--- src/rtl/scan_pkg.sv ---
// Shared constants and FSM encoding for the 8-entry scan controller.
package scan_pkg;
  localparam int DW = 4;
  localparam int N  = 8;
  localparam int SW = 3;

  typedef enum logic [1:0] {
    IDLE = 2'd0,
    SEND = 2'd1,
    DONE = 2'd2
  } state_t;
endpackage

--- src/rtl/lowest_set_enc.sv ---
// Combinational priority encoder: index of the lowest set bit plus an any-set flag.
module lowest_set_enc
  import scan_pkg::*;
(
  input  logic [N-1:0]  req_i,
  output logic [SW-1:0] idx_o,
  output logic          any_o
);
  always_comb begin
    idx_o = '0;
    for (int i = N - 1; i >= 0; i--) begin
      if (req_i[i]) idx_o = SW'(i);
    end
  end

  assign any_o = |req_i;
endmodule

--- src/rtl/reg8x4_scan_ctrl.sv ---
// Eight-entry register array with a mask-driven scan that streams selected entries in ascending order.
// One item per cycle under valid/ready; out_data and s hold while the consumer stalls.
module reg8x4_scan_ctrl
  import scan_pkg::*;
#(
  parameter int DW = scan_pkg::DW,
  parameter int N  = scan_pkg::N
) (
  input  logic          clk,
  input  logic          rst_n,
  input  logic          wr_en,
  input  logic [2:0]    wr_addr,
  input  logic [DW-1:0] wr_data,
  input  logic          start,
  input  logic [N-1:0]  mask,
  output logic [DW-1:0] A0,
  output logic [DW-1:0] A1,
  output logic [DW-1:0] A2,
  output logic [DW-1:0] A3,
  output logic [DW-1:0] A4,
  output logic [DW-1:0] A5,
  output logic [DW-1:0] A6,
  output logic [DW-1:0] A7,
  output logic [2:0]    s,
  output logic          out_valid,
  input  logic          out_ready,
  output logic [DW-1:0] out_data,
  output logic          busy,
  output logic          done
);
  state_t        state_q, state_d;
  logic [N-1:0]  rem_q, rem_d;
  logic [2:0]    s_q, s_d;
  logic [DW-1:0] dat_q, dat_d;
  logic [DW-1:0] mem_q [N];

  logic [N-1:0]  rem_clr;
  logic [N-1:0]  enc_in;
  logic [2:0]    enc_idx;
  logic          enc_any;

  // In IDLE the encoder looks at the incoming mask; in SEND at what remains after the current item.
  assign rem_clr = rem_q & ~({{(N-1){1'b0}}, 1'b1} << s_q);
  assign enc_in  = (state_q == IDLE) ? mask : rem_clr;

  lowest_set_enc u_enc (
    .req_i (enc_in),
    .idx_o (enc_idx),
    .any_o (enc_any)
  );

  always_ff @(posedge clk or negedge rst_n) begin
    if (!rst_n) begin
      state_q <= IDLE;
    end else begin
      state_q <= state_d;
    end
  end

  always_comb begin
    state_d = state_q;
    case (state_q)
      IDLE:    if (start) state_d = enc_any ? SEND : DONE;
      SEND:    if (out_ready && !enc_any) state_d = DONE;
      DONE:    state_d = IDLE;
      default: state_d = IDLE;
    endcase
  end

  assign out_valid = (state_q == SEND);
  assign busy      = (state_q == SEND);
  assign done      = (state_q == DONE);

  // Capture reads mem_q before this edge's write lands, so a same-edge write is not seen.
  always_comb begin
    rem_d = rem_q;
    s_d   = s_q;
    dat_d = dat_q;
    if (state_q == IDLE && start && enc_any) begin
      rem_d = mask;
      s_d   = enc_idx;
      dat_d = mem_q[enc_idx];
    end else if (state_q == SEND && out_ready) begin
      rem_d = rem_clr;
      if (enc_any) begin
        s_d   = enc_idx;
        dat_d = mem_q[enc_idx];
      end
    end
  end

  always_ff @(posedge clk or negedge rst_n) begin
    if (!rst_n) begin
      rem_q <= '0;
      s_q   <= '0;
      dat_q <= '0;
    end else begin
      rem_q <= rem_d;
      s_q   <= s_d;
      dat_q <= dat_d;
    end
  end

  always_ff @(posedge clk or negedge rst_n) begin
    if (!rst_n) begin
      for (int i = 0; i < N; i++) mem_q[i] <= '0;
    end else if (wr_en) begin
      mem_q[wr_addr] <= wr_data;
    end
  end

  assign s        = s_q;
  assign out_data = dat_q;
  assign A0 = mem_q[0];
  assign A1 = mem_q[1];
  assign A2 = mem_q[2];
  assign A3 = mem_q[3];
  assign A4 = mem_q[4];
  assign A5 = mem_q[5];
  assign A6 = mem_q[6];
  assign A7 = mem_q[7];
endmodule

--- config.mk ---
export PLATFORM = ihp-sg13g2
export DESIGN_NAME = reg8x4_scan_ctrl
export DESIGN_NICKNAME = d
export VERILOG_FILES = /design/src/rtl/scan_pkg.sv /design/src/rtl/lowest_set_enc.sv /design/src/rtl/reg8x4_scan_ctrl.sv
export SDC_FILE = /design/constraint.sdc
export NUM_CORES = 1
export LEC_CHECK = 0
export BUFFER_PORTS_ARGS = -buffer_cell sg13g2_buf_2
export CAP_MARGIN = 20
export CORE_UTILIZATION = 25
export DETAILED_ROUTE_END_ITERATION = 12
export MAX_ROUTING_LAYER = Metal4
export PLACE_DENSITY = 0.53
export SLEW_MARGIN = 40
export SYNTH_ARGS = -nofsm -noshare
export SYNTH_HDL_FRONTEND = slang
export SYNTH_SLANG_ARGS = --single-unit
--- constraint.sdc ---
create_clock -name clk -period 3.1 [get_ports clk]
set_input_delay 0.93 -clock clk [delete_from_list [all_inputs] [get_ports clk]]
set_output_delay 0.93 -clock clk [all_outputs]
set_load 0.01 [all_outputs]
--- ihp-sg13g2_excerpts/config.mk ---
# Some lines of ihp-sg13g2/config.mk
# The design's config.mk overrides what is set with ?=.
export DONT_USE_CELLS += \
sg13g2_lgcp_1 \
sg13g2_sighold \
sg13g2_slgcp_1 \
sg13g2_dfrbp_2
export MIN_ROUTING_LAYER    ?= Metal2
export MAX_ROUTING_LAYER    ?= Metal5
--- ihp-sg13g2_excerpts/tech.lef ---
# Some lines of ihp-sg13g2/lef/sg13g2_tech.lef
LAYER Metal2
  TYPE ROUTING ;
  DIRECTION VERTICAL ;
  PITCH 0.48 ;
  WIDTH 0.20 ;
END Metal2
LAYER Metal3
  TYPE ROUTING ;
  DIRECTION HORIZONTAL ;
  PITCH 0.42 ;
  WIDTH 0.20 ;
END Metal3
LAYER Metal4
  TYPE ROUTING ;
  DIRECTION VERTICAL ;
  PITCH 0.48 ;
  WIDTH 0.20 ;
END Metal4
LAYER Metal5
  TYPE ROUTING ;
  DIRECTION HORIZONTAL ;
  PITCH 0.42 ;
  WIDTH 0.20 ;
END Metal5
# Some lines of ihp-sg13g2/lef/sg13g2_stdcell.lef
SITE CoreSite
  CLASS CORE ;
  SIZE 0.48 BY 3.78 ;
END CoreSite
--- ihp-sg13g2_excerpts/setRC.tcl ---
# Some lines of ihp-sg13g2/setRC.tcl
# Resistance in kohm and capacitance in pF, per um of wire. Final timing uses extracted values instead.
set_layer_rc -layer Metal2 -resistance 2.53519E-03 -capacitance 1.69121E-04
set_layer_rc -layer Metal3 -resistance 1.54329E-03 -capacitance 1.82832E-04
set_layer_rc -layer Metal4 -resistance 6.31424E-04 -capacitance 1.66454E-04
set_layer_rc -layer Metal5 -resistance 6.84051E-04 -capacitance 8.57431E-05
set_wire_rc -signal -resistance 2.07259E-03 -capacitance 1.73072E-04
set_wire_rc -clock -resistance 2.48603E-03 -capacitance 1.44812E-04
--- ihp-sg13g2_excerpts/cells.lib ---
/* An excerpt, not the whole library; the values are those that the flow read. Cells: for some kinds
   of gate, the type with the most instances after synthesis of the first run. Some cells of the
   worst setup path after synthesis of the first run are included. Delay tables are given for some
   arcs of that path, cut to the rows and columns near its slews and loads. Of an arc's conditions,
   only those that set its delay on the path are kept. The other tables are samples, cut to their
   first index points. Everything else is left out. */
/* ihp-sg13g2/lib/sg13g2_stdcell_typ_1p20V_25C.lib */
library (sg13g2_stdcell_typ_1p20V_25C) {
  delay_model : table_lookup;
  capacitive_load_unit (1,pf);
  leakage_power_unit : "1pW";
  time_unit : "1ns";
  voltage_unit : "1V";
  nom_temperature : 25;
  nom_voltage : 1.2;
  operating_conditions (sg13g2_stdcell_typ_1p20V_25C) {
    process : 1;
    temperature : 25;
    voltage : 1.2;
  }
  lu_table_template (TIMING_DELAY_7x7ds1) {
    variable_1 : input_net_transition;
    variable_2 : total_output_net_capacitance;
  }
  power_lut_template (passive_POWER_7x1ds1) {
    variable_1 : input_transition_time;
  }
  cell (sg13g2_a21oi_1) {
    area : 9.072;
    pin (Y) {
      direction : "output";
      function : "!((A1*A2)+B1)";
      max_capacitance : 0.3;
      timing () {
        related_pin : "A1";
        timing_sense : negative_unate;
        timing_type : combinational;
        cell_fall (TIMING_DELAY_7x7ds1) {
          index_1 ("0.0186, 0.0966");
          index_2 ("0.001, 0.0234, 0.039");
          values ( \
            "0.0394872, 0.134277, 0.198303", \
            "0.0686326, 0.176287, 0.240891" \
          );
        }
      }
    }
    pin (A1) {
      direction : "input";
      capacitance : 0.00301392;
    }
    pin (A2) {
      direction : "input";
      capacitance : 0.00304949;
    }
    pin (B1) {
      direction : "input";
      capacitance : 0.00287829;
    }
  }
  cell (sg13g2_dfrbpq_1) {
    area : 48.9888;
    cell_leakage_power : 510.516;
    pin (Q) {
      direction : "output";
      function : "IQ";
      max_capacitance : 0.3;
    }
    pin (CLK) {
      direction : "input";
      capacitance : 0.00276968;
      internal_power () {
        rise_power (passive_POWER_7x1ds1) {
          index_1 ("0.0186, 0.0966, 0.174");
          values ( \
            "0.0110468, 0.0106605, 0.0106869" \
          );
        }
      }
    }
    pin (D) {
      direction : "input";
      capacitance : 0.00141962;
    }
    pin (RESET_B) {
      direction : "input";
      capacitance : 0.00508666;
    }
    ff (IQ,IQN) {
      clear : "RESET_B'";
      clocked_on : "CLK";
      next_state : "D";
    }
  }
  cell (sg13g2_inv_1) {
    area : 5.4432;
    cell_leakage_power : 63.0032;
    pin (Y) {
      direction : "output";
      function : "!(A)";
      max_capacitance : 0.3;
      timing () {
        related_pin : "A";
        timing_sense : negative_unate;
        timing_type : combinational;
        cell_rise (TIMING_DELAY_7x7ds1) {
          index_1 ("0.0186, 0.0966");
          index_2 ("0.001, 0.0234, 0.039");
          values ( \
            "0.0205647, 0.0848969, 0.128137", \
            "0.0398334, 0.127379, 0.172342" \
          );
        }
      }
    }
    pin (A) {
      direction : "input";
      capacitance : 0.00286745;
    }
  }
  cell (sg13g2_mux2_1) {
    area : 18.144;
    cell_leakage_power : 246.339;
    pin (X) {
      direction : "output";
      function : "(!S*A0)+(S*A1)";
      max_capacitance : 0.3;
      timing () {
        related_pin : "A0";
        timing_sense : positive_unate;
        timing_type : combinational;
        cell_fall (TIMING_DELAY_7x7ds1) {
          index_1 ("0.0186, 0.0966");
          index_2 ("0.001, 0.0234");
          values ( \
            "0.0971854, 0.171616", \
            "0.128783, 0.204304" \
          );
        }
      }
    }
    pin (A0) {
      direction : "input";
      capacitance : 0.00278055;
    }
    pin (A1) {
      direction : "input";
      capacitance : 0.00288461;
    }
    pin (S) {
      direction : "input";
      capacitance : 0.00505031;
    }
  }
  cell (sg13g2_mux4_1) {
    area : 38.1024;
    pin (X) {
      direction : "output";
      function : "(A0*(!S0*!S1))+(A1*(S0*!S1))+(A2*(!S0*S1))+(A3*(S0*S1))";
      max_capacitance : 0.3;
      timing () {
        related_pin : "S0";
        timing_sense : negative_unate;
        timing_type : combinational;
        when : "(A2 * !A3 * S1)";
        cell_fall (TIMING_DELAY_7x7ds1) {
          index_1 ("0.174, 0.3294");
          index_2 ("0.001, 0.0234, 0.039");
          values ( \
            "0.259685, 0.3404, 0.380296", \
            "0.296848, 0.377372, 0.417106" \
          );
        }
      }
    }
    pin (A0) {
      direction : "input";
      capacitance : 0.0027824;
    }
    pin (A1) {
      direction : "input";
      capacitance : 0.00275974;
    }
    pin (A2) {
      direction : "input";
      capacitance : 0.00278105;
    }
    pin (A3) {
      direction : "input";
      capacitance : 0.00284281;
    }
    pin (S0) {
      direction : "input";
      capacitance : 0.00824878;
    }
    pin (S1) {
      direction : "input";
      capacitance : 0.00501805;
    }
  }
  cell (sg13g2_nand3_1) {
    area : 9.072;
    pin (Y) {
      direction : "output";
      function : "!(A*B*C)";
      max_capacitance : 0.3;
      timing () {
        related_pin : "C";
        timing_sense : negative_unate;
        timing_type : combinational;
        cell_rise (TIMING_DELAY_7x7ds1) {
          index_1 ("0.0186, 0.0966");
          index_2 ("0.001, 0.0234");
          values ( \
            "0.0313866, 0.0958941", \
            "0.0617536, 0.139592" \
          );
        }
      }
    }
    pin (A) {
      direction : "input";
      capacitance : 0.00287977;
    }
    pin (B) {
      direction : "input";
      capacitance : 0.00300949;
    }
    pin (C) {
      direction : "input";
      capacitance : 0.00297917;
    }
  }
  cell (sg13g2_nor2_1) {
    area : 7.2576;
    cell_leakage_power : 82.9235;
    pin (Y) {
      direction : "output";
      function : "!(A+B)";
      max_capacitance : 0.3;
    }
    pin (A) {
      direction : "input";
      capacitance : 0.00304068;
    }
    pin (B) {
      direction : "input";
      capacitance : 0.00291906;
    }
  }
  cell (sg13g2_nor3_2) {
    area : 16.3296;
    pin (Y) {
      direction : "output";
      function : "!(A+B+C)";
      max_capacitance : 0.6;
      timing () {
        related_pin : "A";
        timing_sense : negative_unate;
        timing_type : combinational;
        cell_rise (TIMING_DELAY_7x7ds1) {
          index_1 ("0.0186, 0.0966");
          index_2 ("0.001, 0.0468");
          values ( \
            "0.0698204, 0.274513", \
            "0.0948904, 0.301871" \
          );
        }
      }
    }
    pin (A) {
      direction : "input";
      capacitance : 0.00575969;
    }
    pin (B) {
      direction : "input";
      capacitance : 0.0057518;
    }
    pin (C) {
      direction : "input";
      capacitance : 0.00557185;
    }
  }
  cell (sg13g2_o21ai_1) {
    area : 9.072;
    cell_leakage_power : 126.64;
    pin (Y) {
      direction : "output";
      function : "!((A1+A2)*B1)";
      max_capacitance : 0.3;
      timing () {
        related_pin : "A2";
        timing_sense : negative_unate;
        timing_type : combinational;
        cell_fall (TIMING_DELAY_7x7ds1) {
          index_1 ("0.0186, 0.0966");
          index_2 ("0.001, 0.0234");
          values ( \
            "0.0393224, 0.133673", \
            "0.0625656, 0.168741" \
          );
        }
      }
    }
    pin (A1) {
      direction : "input";
      capacitance : 0.00337155;
    }
    pin (A2) {
      direction : "input";
      capacitance : 0.0033406;
    }
    pin (B1) {
      direction : "input";
      capacitance : 0.00320963;
    }
  }
}
Word level (Yosys, flattened, before mapping)
Index checks and enable logic that the tools add are counted.
{ "totals": {"mem_bits_rw": 0, "ff_bits": 49, "out_inout_bits": 42, "rom_bits": 0, "latchBits": 0, "n_memories": 0, "inputBits": 20} }
{ "classes": {"eq_ne": 4, "n_div": 0, "reduce_logical": 12, "n_mul": 0, "magnitude_cmp": 3, "shifts": 1, "n_addsub": 0, "n_mux": 27, "bitwise_logic": 4} }
{ "op_table": {"columns": ["cell", "count"], "rows": [
  ["3-bit two-way mux", 11],
  ["32-bit bitwise mux", 1],
  ["4-bit two-way mux", 6],
  ["8-bit two-way mux", 3],
  ["4-bit binary-select mux with 3-bit select", 1],
  ["4-bit demux with 3-bit select", 1],
  ["8-bit bitwise AND", 1],
  ["4-bit >= comparator, second input constant", 2],
  ["3-bit inverter with 4-bit output", 2],
  ["8-bit inverter", 1],
  ["8-bit OR reduction", 1],
  ["1-bit by 3-bit left shift with 8-bit output, first input constant", 1],
  ["2-bit two-way mux", 3],
  ["1-bit logical AND", 5],
  ["4-bit by 1-bit < comparator with 1-bit output, second input constant", 1],
  ["2-bit one-hot mux with 2 select lines", 1],
  ["2-bit AND reduction", 2],
  ["2-bit nonzero test", 2],
  ["2-bit by 1-bit == test with 1-bit output, second input constant", 1],
  ["2-bit == test, second input constant", 1],
  ["2-bit zero test", 1],
  ["2-bit by 1-bit inequality test with 1-bit output, second input constant", 1],
  ["2-bit inequality test, second input constant", 1],
  ["1-bit zero test", 1]
]} }

Logic depth before layout (Yosys ltp)
Gate-level depths: netlist of the first run.
{ "logic_depth": {"word_depth": 19, "depth_mapped": 12, "depth_no_buf": 8} }

Modules after synthesis
From an unflattened synthesis of the first run, not the netlist that was laid out.
{ "hier_totals": {"hier_cells": 246, "area_unflattened_um2": 4612.1} }
{ "by_module_without_submodules": {"columns": ["module", "area_per_inst_um2", "instances", "cells_each"], "rows": [
  ["reg8x4_scan_ctrl", 4457.8, 1, 230],
  ["lowest_set_enc", 154.2, 1, 16]
]} }

Least setup slack after synthesis of the first run
OpenSTA, ideal clock, no wires.
{ "synth_path": {"path_type": "input to register", "startpoint": "in mask[7]", "endpoint": "reg dat_q[3], in the netlist out_data[3]", "arrival_time_ns": 1.838, "setup_ns": 0.122, "path_buffers": 0, "stages": 8, "path_slack_ns": 1.140, "path_cell_list": "inv_1 -> o21ai_1 -> nand3_1 -> a21oi_1 -> nor3_2 -> mux4_1 -> mux2_1 -> mux2_1"} }
{ "synth_between": {"elab_chain_cells": 16, "word_cells_on_any_way": 21} }
{ "synth_lines": {"columns": ["element", "line", "text"], "rows": [
  ["start, declared", "reg8x4_scan_ctrl.sv:15", "input logic [N-1:0] mask,"],
  ["8-bit two-way mux *", "reg8x4_scan_ctrl.sv:44", "assign enc_in = (state_q == IDLE) ? mask : rem_clr;"],
  ["3-bit two-way mux (8 in a row)", "lowest_set_enc.sv:12", "if (req_i[i]) idx_o = SW'(i);"],
  ["3-bit inverter with 4-bit output (not written as such)", "reg8x4_scan_ctrl.sv:82, reg8x4_scan_ctrl.sv:87", null],
  ["4-bit binary-select mux with 3-bit select", "reg8x4_scan_ctrl.sv:82, reg8x4_scan_ctrl.sv:87", null],
  ["4-bit two-way mux (not written as such) (2 in a row)", "reg8x4_scan_ctrl.sv:82, reg8x4_scan_ctrl.sv:87", null],
  ["4-bit two-way mux", "reg8x4_scan_ctrl.sv:85", "if (enc_any) begin"],
  ["4-bit two-way mux", "reg8x4_scan_ctrl.sv:83", "end else if (state_q == SEND && out_ready) begin"],
  ["4-bit two-way mux", "reg8x4_scan_ctrl.sv:79", "if (state_q == IDLE && start && enc_any) begin"],
  ["end signal, assigned", "reg8x4_scan_ctrl.sv:100", "dat_q <= dat_d;"],
  ["end, declared", "reg8x4_scan_ctrl.sv:34", "logic [DW-1:0] dat_q, dat_d;"]
]} }
Mark *: on every way between the ends. The rest lies on a longest branch, timed or not. The select of a mux whose other input is x is not followed.
A chain may end at the register's enable or synchronous reset.

Final worst setup path of the first run
{ "layout_path": {"startpoint": "in mask[0]", "endpoint": "reg dat_q[3], in the netlist out_data[3]"} }
{ "layout_between": {"elab_chain_cells": 9, "word_cells_on_any_way": 14} }
{ "layout_lines": {"columns": ["element", "line"], "rows": [
  ["8-bit two-way mux *", "reg8x4_scan_ctrl.sv:44"],
  ["3-bit two-way mux", "lowest_set_enc.sv:12"],
  ["3-bit inverter with 4-bit output (not written as such)", "reg8x4_scan_ctrl.sv:82, reg8x4_scan_ctrl.sv:87"],
  ["4-bit binary-select mux with 3-bit select", "reg8x4_scan_ctrl.sv:82, reg8x4_scan_ctrl.sv:87"],
  ["4-bit two-way mux (not written as such) (2 in a row)", "reg8x4_scan_ctrl.sv:82, reg8x4_scan_ctrl.sv:87"],
  ["4-bit two-way mux", "reg8x4_scan_ctrl.sv:85"],
  ["4-bit two-way mux", "reg8x4_scan_ctrl.sv:83"],
  ["4-bit two-way mux", "reg8x4_scan_ctrl.sv:79"]
]} }
Marked as above.

Cells and area after synthesis of the first run, for the excerpt's cell types
{ "synth_cell_usage": {"columns": ["cell_type", "count", "area_um2"], "rows": [
  ["o21ai_1", 50, 453.6],
  ["dfrbpq_1", 49, 2400.5],
  ["mux2_1", 33, 598.8],
  ["inv_1", 27, 147.0],
  ["nor2_1", 20, 145.2],
  ["a21oi_1", 16, 145.2],
  ["nand3_1", 16, 145.2],
  ["mux4_1", 2, 76.2],
  ["nor3_2", 2, 32.7],
  ["other types (22)", 76, 798.1],
  ["all cells", 291, 4942.2]
]} }

Cell delays on the worst setup path before layout of the first run
OpenSTA, ideal clock, no wires.
{ "synth_path_start": {"path_type": "input to register", "input_arrival_ns": 0.9300} }
{ "synth_path_arcs": {"columns": ["cell_type", "arc", "edge_in_out", "input_slew_ns", "load_pF", "cell_delay_ns"], "rows": [
  ["inv_1", "A to Y", "fall to rise", 0.0000, 0.0070, 0.0317],
  ["o21ai_1", "A2 to Y", "rise to fall", 0.0327, 0.0029, 0.0515],
  ["nand3_1", "C to Y", "fall to rise", 0.0354, 0.0030, 0.0439],
  ["a21oi_1", "A1 to Y", "rise to fall", 0.0352, 0.0084, 0.0779],
  ["nor3_2", "A to Y", "fall to rise", 0.0707, 0.0285, 0.2104],
  ["mux4_1", "S0 to X", "rise to fall", 0.2139, 0.0028, 0.2759],
  ["mux2_1", "A1 to X", "fall to fall", 0.0409, 0.0027, 0.1119],
  ["mux2_1", "A0 to X", "fall to fall", 0.0350, 0.0014, 0.1052]
]} }
{ "synth_path_end": {"arrival_time_ns": 1.8385, "required_time_ns": 2.9781, "path_slack_ns": 1.1396} }

==> flow_results.xml, run 1 <==
<?xml version="1.0" encoding="UTF-8"?>
<metrics>
  <group name="outcome">
    <metric name="status" unit="">completed</metric>
  </group>
  <group name="floorplan">
    <metric name="row_count" unit="">36</metric>
    <metric name="start_util" unit="%">25.9</metric>
    <metric name="fp.dieH" unit="µm">176</metric>
    <metric name="boundaryPins" unit="">62</metric>
    <metric name="die_area" unit="µm²">30800</metric>
    <metric name="tapCellCount" unit="">0</metric>
    <metric name="die_x" unit="µm">176</metric>
    <metric name="design.core.area" unit="µm²">19100</metric>
  </group>
  <group name="clock_tree">
    <metric name="cts_post_setup_buffers_inserted" unit="">0</metric>
    <metric name="clock_latency" unit="ns">0.18</metric>
    <metric name="postCtsHoldBufs" unit="">0</metric>
    <metric name="clockBufferDepth" unit="">2</metric>
    <metric name="cts_buf_count" unit="">9</metric>
    <metric name="cts.root.buffer_cell" unit="">buf_8</metric>
    <metric name="clk_pin_slew_worst_paths" unit="ns">0.03</metric>
    <metric name="cts.sinks" unit="">49</metric>
    <metric name="tritoncts" unit="">done</metric>
    <metric name="htreeDepth" unit="">3</metric>
    <metric name="post_cts_resized" unit="">0</metric>
  </group>
  <group name="route">
    <metric name="wl_metal4" unit="µm">89</metric>
    <metric name="vias" unit="">2271</metric>
    <metric name="routed_wire_length_per_instance" unit="µm">29.3</metric>
    <metric name="detail-route-antenna-nets" unit="">0</metric>
    <metric name="route.detailed.vias_per_inst" unit="">6.07</metric>
    <metric name="wl_metal3" unit="µm">5260</metric>
    <metric name="dr.pass1.iters" unit="">4</metric>
    <metric name="wirelength_metal2" unit="µm">5620</metric>
    <metric name="drt_wl_total" unit="µm">11000</metric>
    <metric name="drtIter0Drc" unit="">95</metric>
    <metric name="detailed_route_drc_error_count" unit="">0</metric>
  </group>
  <group name="layout">
    <metric name="final_net_count" unit="">389</metric>
    <metric name="most_frequent_cells_in_the_layout" unit="">buf_2 (61), o21ai_1 (50), dfrbpq_1 (49)</metric>
    <metric name="syn2layout_area_growth" unit="%">15.2</metric>
    <metric name="finalInstanceArea" unit="µm²">5700</metric>
    <metric name="fillCellCount" unit="">1304</metric>
    <metric name="share_of_layout_cells_above_drive_strength_1" unit="%">20.3</metric>
    <metric name="num_antenna_cells" unit="">0</metric>
    <metric name="final_common_cell" unit="">buf_2</metric>
  </group>
  <group name="run">
    <metric name="cap_violations" unit="">0</metric>
  </group>
  <group name="sta">
    <metric name="drv_fanout" unit="">0</metric>
    <metric name="maxClockFrequency" unit="MHz">477</metric>
    <metric name="setup_viol" unit="">0</metric>
    <metric name="fin_skew" unit="ns">0.00228</metric>
    <metric name="period_needed" unit="ns">2.10</metric>
    <metric name="setup_total_negative_slack" unit="ns">0</metric>
    <metric name="grt_setup_unrepaired" unit="">false</metric>
    <metric name="worst_rel_slew_slack" unit="%">85.8</metric>
    <metric name="finalCritPeriodShare" unit="%">67.6</metric>
    <metric name="timing.final.max_slew_violations" unit="">0</metric>
    <metric name="final-hold-violation-count" unit="">0</metric>
    <metric name="worst_pin_slew" unit="ns">0.357</metric>
  </group>
  <group name="global_route">
    <metric name="grt_use_metal2" unit="%">11.2</metric>
    <metric name="routing_usage_on_metal4" unit="%">0</metric>
    <metric name="globalRoute.busiestLayer" unit="">Metal2</metric>
    <metric name="fraction_of_metal3_tracks_used_by_global_routing" unit="%">8.61</metric>
    <metric name="grt_first_pass_wirelength" unit="µm">16800</metric>
    <metric name="grt.overflow.total" unit="">0</metric>
    <metric name="number_of_antenna_violations_at_the_first_check_in_global_routing" unit="">0</metric>
    <metric name="vias_in_the_first_global_route" unit="">2472</metric>
    <metric name="grt_util_all_layers" unit="%">6.78</metric>
    <metric name="largest_net_degree_at_the_start_of_global_routing" unit="">9</metric>
  </group>
  <group name="critical_path">
    <metric name="worstSetupPathType" unit="">in -&gt; reg</metric>
    <metric name="crit_path_cell_trace" unit="">buf_2, o21ai_1, o21ai_1, buf_1, or2_1, or2_1, mux4_1, mux2_1, mux2_1</metric>
    <metric name="endpoint_kind" unit="">flop</metric>
    <metric name="crit_fanout" unit="">8</metric>
    <metric name="critical_path_arrival" unit="ns">2.16</metric>
    <metric name="crit_slowest_cell" unit="">or2_1</metric>
    <metric name="setup.worst_path.start_class" unit="">primary input</metric>
    <metric name="slowest_delay" unit="ns">0.20</metric>
    <metric name="worstPathRequired" unit="ns">3.16</metric>
  </group>
  <group name="logic_synthesis">
    <metric name="synth_sequential_area_ratio" unit="%">48.6</metric>
    <metric name="postSynthNetCount" unit="">311</metric>
    <metric name="synth.ff_latch_count" unit="">49</metric>
    <metric name="synthesis.area_per_instance" unit="µm²">17.0</metric>
    <metric name="syn-cell-area" unit="µm²">4940</metric>
    <metric name="gate_count_after_technology_mapping" unit="">291</metric>
    <metric name="synth-warning-count" unit="">1</metric>
    <metric name="yosysUniqueCellTypes" unit="">31</metric>
    <metric name="postSynth.topFlopCell" unit="">dfrbpq_1</metric>
  </group>
  <group name="pwr">
    <metric name="power_leakage" unit="µW">0.860</metric>
    <metric name="peak_supply_drop" unit="mV">3.88</metric>
    <metric name="power.density" unit="nW/µm²">471</metric>
  </group>
  <group name="placed_design">
    <metric name="placed_cell_area" unit="µm²">5450</metric>
    <metric name="gp_congestion" unit="">0.697</metric>
    <metric name="port-buffer-count" unit="">61</metric>
    <metric name="post-dp-hpwl" unit="µm">8910</metric>
  </group>
  <group name="min_path">
    <metric name="hold_path_class" unit="">reg -&gt; reg</metric>
  </group>
</metrics>
area by class of cell:
| type | instances | area, µm² | share of cell area [%] |
|---|---|---|---|
| Clock inverter | 7 | 38.1 | 0.669 |
| Clock buffer | 9 | 212 | 3.73 |
| Inverter | 27 | 147 | 2.58 |
| Sequential cell | 49 | 2400 | 42.1 |
| Timing Repair Buffer | 78 | 677 | 11.9 |
| Multi-Input combinational cell | 204 | 2220 | 39.0 |
worst paths after layout:
kind | from | end | slack, ns | depth (start not counted)
hold / removal | out_data[0]$_DFFE_PN0P_ | out_data[0]$_DFFE_PN0P_ | 0.30 | 2
setup reg to reg | s[0]$_DFFE_PN0P_ | out_data[3]$_DFFE_PN0P_ | 1.21 | 9
min in group asynchronous | rst_n | A5[2]$_DFFE_PN0P_ | 0.97 | 1
max in group asynchronous | rst_n | rem_q[3]$_DFFE_PN0P_ | 1.58 | 3
hold reg to reg | out_data[0]$_DFFE_PN0P_ | out_data[0]$_DFFE_PN0P_ | 0.30 | 2
setup / recovery | mask[0] | out_data[3]$_DFFE_PN0P_ | 1.00 | 9
cell families (layout without fill, tap and decap cells):
logic type,after synthesis,count (layout),synth area share [%]
compound gates,77,77,14.8
mux,35,35,13.7
buf+inv,38,121,6.50
flops,49,49,48.6
simple gates,92,92,16.4
critical path, delay by kind of cell:
kind                   cells  cell delay [ns]
multiplexers               3             0.37
AO/OA/AOI/OAI              2             0.27
buffers and inverters      2             0.22
AND/OR/NAND/NOR            2             0.37
routing by layer:
layer	part of all wire, %	vias to the layer above
Metal1	-	1212
Metal2	51	1040
Metal3	48	19
Metal4	0.81	0
Metal5	0	-
state kept, by name, summed over array words and instances, names as in the netlist:
register	cells
out_data	4
A1	4
rem_q	8
A7	4
state_q	2
A3	4
s	3
A2	4
A6	4
A4	4
A5	4
A0	4
power breakdown:
| part | total [µW] | switching, µW | internal (µW) |
|---|---|---|---|
| Combinational | 1080 | 602 | 482 |
| Clock | 395 | 174 | 221 |
| Sequential | 1200 | 102 | 1100 |
cells in the mapped netlist (3+ instances only):
cell	n	area share [%]
buf_2	3	0.55
o21ai_1	50	9.2
inv_1	27	3.0
nor2_1	20	2.9
a22oi_1	5	1.1
buf_8	5	2.4
a21oi_1	16	2.9
a21o_1	4	1.0
nor3_1	3	0.55
nand2_1	18	2.6
dfrbpq_1	49	49
mux2_1	33	12
nand2b_1	7	1.3
nand3_1	16	2.9
nor2b_1	8	1.5
or2_1	6	1.1
through the flow:
step	util (%)	hold slack [ns]	setup WS, ns	instances	total power (µW)
2_1_floorplan	-	0.277	1.14	291	2020
5_1_grt	29.9	0.312	0.936	374	2840
4_1_cts	29.9	0.299	1.03	374	2700
3_5_place_dp	28.5	0.291	0.843	358	2300
6_report	29.9	0.298	1.00	374	2680
3_3_place_gp	28.5	0.281	0.875	358	2290
Power figures use the tool's default switching activity.
==> run 2, diff against run 1 <==
--- a/config.mk
+++ b/config.mk
@@ -5,12 +5,13 @@
 export SDC_FILE = /design/constraint.sdc
 export NUM_CORES = 1
 export LEC_CHECK = 0
+export ABC_AREA = 1
 export BUFFER_PORTS_ARGS = -buffer_cell sg13g2_buf_2
 export CAP_MARGIN = 20
 export CORE_UTILIZATION = 25
 export DETAILED_ROUTE_END_ITERATION = 12
 export MAX_ROUTING_LAYER = Metal4
-export PLACE_DENSITY = 0.53
+export PLACE_DENSITY = 0.54
 export SLEW_MARGIN = 40
 export SYNTH_ARGS = -nofsm -noshare
 export SYNTH_HDL_FRONTEND = slang
==> constraint.sdc (replaced) <==
create_clock -name clk -period 2.2 [get_ports clk]
set_input_delay 0.66 -clock clk [delete_from_list [all_inputs] [get_ports clk]]
set_output_delay 0.66 -clock clk [all_outputs]
set_load 0.01 [all_outputs]
==> run 2 against run 1 <==
Worst setup slack worse by 0.64 ns; sequential power rose by 38%; power increased by 24%; register-to-register slack got worse by 0.85 ns; synthesized cell count increased by 18%; wire length fell by 2.0%; sequential share of layout area is 1.4 points higher; area after synthesis shrank 3.3%; largest power group unchanged.
==> flow_results.xml, run 2 <==
<?xml version="1.0" encoding="UTF-8"?>
<metrics>
  <group name="min_path">
    <metric name="holdPathEnd" unit="">out_data[0]$_DFFE_PN0P_</metric>
    <metric name="hold_path.startpoint" unit="">out_data[0]$_DFFE_PN0P_</metric>
    <metric name="hold_path_class" unit="">reg -&gt; reg</metric>
    <metric name="hold-path-cell-count" unit="">2</metric>
  </group>
  <group name="route">
    <metric name="drt_wl_total" unit="µm">10800</metric>
    <metric name="vias" unit="">2415</metric>
    <metric name="detailed_route_drc_error_count" unit="">0</metric>
    <metric name="drtIter0Drc" unit="">129</metric>
    <metric name="detail-route-antenna-nets" unit="">0</metric>
    <metric name="route.detailed.vias_per_inst" unit="">5.67</metric>
    <metric name="dr.pass1.iters" unit="">4</metric>
    <metric name="routed_wire_length_per_instance" unit="µm">25.3</metric>
  </group>
  <group name="logic_synthesis">
    <metric name="yosysUniqueCellTypes" unit="">23</metric>
    <metric name="synth-compound-area-share" unit="%">14.4</metric>
    <metric name="yosys-mux-area-fraction" unit="%">0</metric>
    <metric name="synth_top_cells_by_count" unit="">nand2_1 (104), dfrbpq_1 (49), o21ai_1 (48)</metric>
    <metric name="synth_sequential_area_ratio" unit="%">50.2</metric>
    <metric name="synth.ff_latch_count" unit="">49</metric>
    <metric name="synthMostInstantiatedCell" unit="">nand2_1</metric>
    <metric name="synth.top_cell.area_share" unit="%">50.2</metric>
    <metric name="synth.area.top_cells" unit="">dfrbpq_1 (50%), nand2_1 (16%), o21ai_1 (9.1%), nand3_1 (4.0%), inv_1 (3.9%)</metric>
    <metric name="gate_count_after_technology_mapping" unit="">342</metric>
    <metric name="synth-xor-area-share" unit="%">0</metric>
    <metric name="post_synth_and_or_nand_nor_area_fraction" unit="%">28.6</metric>
    <metric name="synthesis.area_per_instance" unit="µm²">14.0</metric>
    <metric name="synth_top_cell_by_area" unit="">dfrbpq_1</metric>
    <metric name="synth_comb_area_leader" unit="">simple AND/OR/NAND/NOR gates</metric>
    <metric name="postSynthNetCount" unit="">362</metric>
    <metric name="syn-cell-area" unit="µm²">4780</metric>
    <metric name="postSynth.topFlopCell" unit="">dfrbpq_1</metric>
    <metric name="synth-warning-count" unit="">1</metric>
  </group>
  <group name="global_route">
    <metric name="number_of_antenna_violations_at_the_first_check_in_global_routing" unit="">0</metric>
    <metric name="grt.overflow.total" unit="">0</metric>
    <metric name="fraction_of_metal3_tracks_used_by_global_routing" unit="%">8.32</metric>
    <metric name="grt_use_metal2" unit="%">11.8</metric>
    <metric name="grt_first_pass_wirelength" unit="µm">16700</metric>
    <metric name="vias_in_the_first_global_route" unit="">2492</metric>
    <metric name="largest_net_degree_at_the_start_of_global_routing" unit="">9</metric>
    <metric name="grt_util_all_layers" unit="%">6.86</metric>
    <metric name="globalRoute.busiestLayer" unit="">Metal2</metric>
    <metric name="routing_usage_on_metal4" unit="%">0</metric>
  </group>
  <group name="critical_path">
    <metric name="path_delay_family" unit="">simple AND/OR/NAND/NOR gates</metric>
    <metric name="crit_path_cell_trace" unit="">nor2_2, inv_4, buf_1, nor2_1, a21oi_1, nor2_1, nor2b_1, nand2_1, buf_1, a21oi_1, nand2_1, nand3_1, nand2_1, nor2b_1</metric>
    <metric name="critical_path.reg2reg.endpoint" unit="">out_data[3]$_DFFE_PN0P_</metric>
    <metric name="critical_path_arrival" unit="ns">1.95</metric>
    <metric name="crit_slowest_cell" unit="">dfrbpq_1</metric>
    <metric name="worstSetupPathType" unit="">reg -&gt; reg</metric>
    <metric name="worstPathRequired" unit="ns">2.31</metric>
    <metric name="cell_depth_of_the_worst_flop_to_flop_path" unit="">14</metric>
    <metric name="critical_path.startpoint" unit="">state_q[1]$_DFFE_PN0P_</metric>
    <metric name="cp_common_cell" unit="">nand2_1</metric>
    <metric name="setup.worst_path.start_class" unit="">flop</metric>
    <metric name="crit_fanout" unit="">8</metric>
    <metric name="endpoint_kind" unit="">flop</metric>
    <metric name="regToRegStartpoint" unit="">state_q[1]$_DFFE_PN0P_</metric>
    <metric name="r2r_setup_slack" unit="ns">0.36</metric>
    <metric name="timing.critical_path.buf_inv" unit="">3</metric>
    <metric name="slowest_delay" unit="ns">0.20</metric>
  </group>
  <group name="clock_tree">
    <metric name="cts.sinks" unit="">49</metric>
    <metric name="clockBufferDepth" unit="">2</metric>
    <metric name="tritoncts" unit="">done</metric>
    <metric name="cts_post_setup_buffers_inserted" unit="">0</metric>
    <metric name="post_cts_resized" unit="">0</metric>
    <metric name="postCtsHoldBufs" unit="">0</metric>
    <metric name="cts_buf_count" unit="">9</metric>
    <metric name="clk_pin_slew_worst_paths" unit="ns">0.05</metric>
    <metric name="htreeDepth" unit="">3</metric>
    <metric name="cts.root.buffer_cell" unit="">buf_4</metric>
    <metric name="clock_latency" unit="ns">0.23</metric>
  </group>
  <group name="floorplan">
    <metric name="start_util" unit="%">25.5</metric>
    <metric name="boundaryPins" unit="">62</metric>
    <metric name="fp.dieH" unit="µm">173</metric>
    <metric name="die_area" unit="µm²">30000</metric>
    <metric name="design.core.area" unit="µm²">18700</metric>
    <metric name="die_x" unit="µm">173</metric>
    <metric name="row_count" unit="">36</metric>
    <metric name="tapCellCount" unit="">0</metric>
  </group>
  <group name="sta">
    <metric name="setup_viol" unit="">0</metric>
    <metric name="final-hold-violation-count" unit="">0</metric>
    <metric name="setup_total_negative_slack" unit="ns">0</metric>
    <metric name="period_needed" unit="ns">1.84</metric>
    <metric name="worst_pin_slew" unit="ns">0.564</metric>
    <metric name="worst_rel_slew_slack" unit="%">77.5</metric>
    <metric name="maxClockFrequency" unit="MHz">545</metric>
    <metric name="timing.final.max_slew_violations" unit="">0</metric>
    <metric name="fin_skew" unit="ns">0.00584</metric>
    <metric name="finalCritPeriodShare" unit="%">83.4</metric>
    <metric name="grt_setup_unrepaired" unit="">false</metric>
    <metric name="drv_fanout" unit="">0</metric>
  </group>
  <group name="pwr">
    <metric name="power.density" unit="nW/µm²">605</metric>
    <metric name="peak_supply_drop" unit="mV">21.5</metric>
    <metric name="power_leakage" unit="µW">0.841</metric>
  </group>
  <group name="placed_design">
    <metric name="post-dp-hpwl" unit="µm">8710</metric>
    <metric name="gp_congestion" unit="">0.626</metric>
    <metric name="placed_cell_area" unit="µm²">5340</metric>
    <metric name="port-buffer-count" unit="">61</metric>
  </group>
  <group name="run">
    <metric name="cap_violations" unit="">0</metric>
  </group>
  <group name="layout">
    <metric name="share_of_layout_cells_above_drive_strength_1" unit="%">18.8</metric>
    <metric name="finalInstanceArea" unit="µm²">5510</metric>
    <metric name="most_frequent_cells_in_the_layout" unit="">nand2_1 (104), buf_2 (61), dfrbpq_1 (49)</metric>
    <metric name="syn2layout_area_growth" unit="%">15.3</metric>
    <metric name="final_core_util" unit="%">29.4</metric>
    <metric name="final_common_cell" unit="">nand2_1</metric>
    <metric name="num_antenna_cells" unit="">0</metric>
    <metric name="final_net_count" unit="">441</metric>
    <metric name="regMostFlops" unit="">rem_q</metric>
    <metric name="flip_flop_count_of_the_largest_register_after_layout" unit="">8</metric>
  </group>
  <group name="outcome">
    <metric name="status" unit="">completed</metric>
  </group>
</metrics>
run 2: metrics by stage:
stage | total power (µW) | hold slack, ns | worst slack, ns | instances
6_report | 3330 | 0.302 | 0.365 | 426
5_1_grt | 3590 | 0.321 | 0.150 | 426
4_1_cts | 3370 | 0.308 | 0.380 | 426
3_5_place_dp | 3000 | 0.291 | 0.233 | 410
3_3_place_gp | 2990 | 0.288 | 0.234 | 410
2_1_floorplan | 2580 | 0.279 | 0.640 | 342
run 2: layer usage:
metal,routed length (µm),vias to the layer above
Metal2,5750,1086
Metal1,-,1301
Metal4,127,0
Metal3,4880,28
Metal5,0,-
run 2: how the worst max path moves through the flow:
| stage | depth (start not counted) | slack (ns) | end |
|---|---|---|---|
| 3_3_place_gp | 12 | 0.23 | out_data[3]$_DFFE_PN0P_ |
| 2_1_floorplan | 11 | 0.64 | out_data[0]$_DFFE_PN0P_ |
| 6_report | 14 | 0.36 | out_data[3]$_DFFE_PN0P_ |
| 3_5_place_dp | 12 | 0.23 | out_data[3]$_DFFE_PN0P_ |
| 5_1_grt | 14 | 0.15 | out_data[3]$_DFFE_PN0P_ |
| 4_1_cts | 14 | 0.38 | out_data[3]$_DFFE_PN0P_ |
run 2: cell type report:
class                   count  area [µm²]
clock buffers               9         131
clock inverters             7        38.1
fillers                  1314       13200
inverters                  36         203
multi-input cells         246        2050
flip-flops and latches     49        2400
repair buffers             79         684
run 2: logic make-up (layout without fill, tap and decap cells):
logic type	after synthesis	in the layout
AO/OA/AOI/OAI	72	72
AND/OR/NAND/NOR	174	174
buffers and inverters	47	131
flip-flops	49	49
run 2: where the power goes:
group | switching (µW) | internal, µW
Combinational | 813 | 507
Clock | 203 | 160
Sequential | 121 | 1530
run 2: worst register-to-register path: stages (launching register included):
cell      delay [ns]
dfrbpq_1        0.20
nor2_2          0.16
inv_4           0.07
buf_1           0.14
nor2_1          0.07
a21oi_1         0.06
nor2_1          0.10
nor2b_1         0.17
nand2_1         0.19
buf_1           0.19
a21oi_1         0.12
nand2_1         0.08
nand3_1         0.06
nand2_1         0.05
nor2b_1         0.05
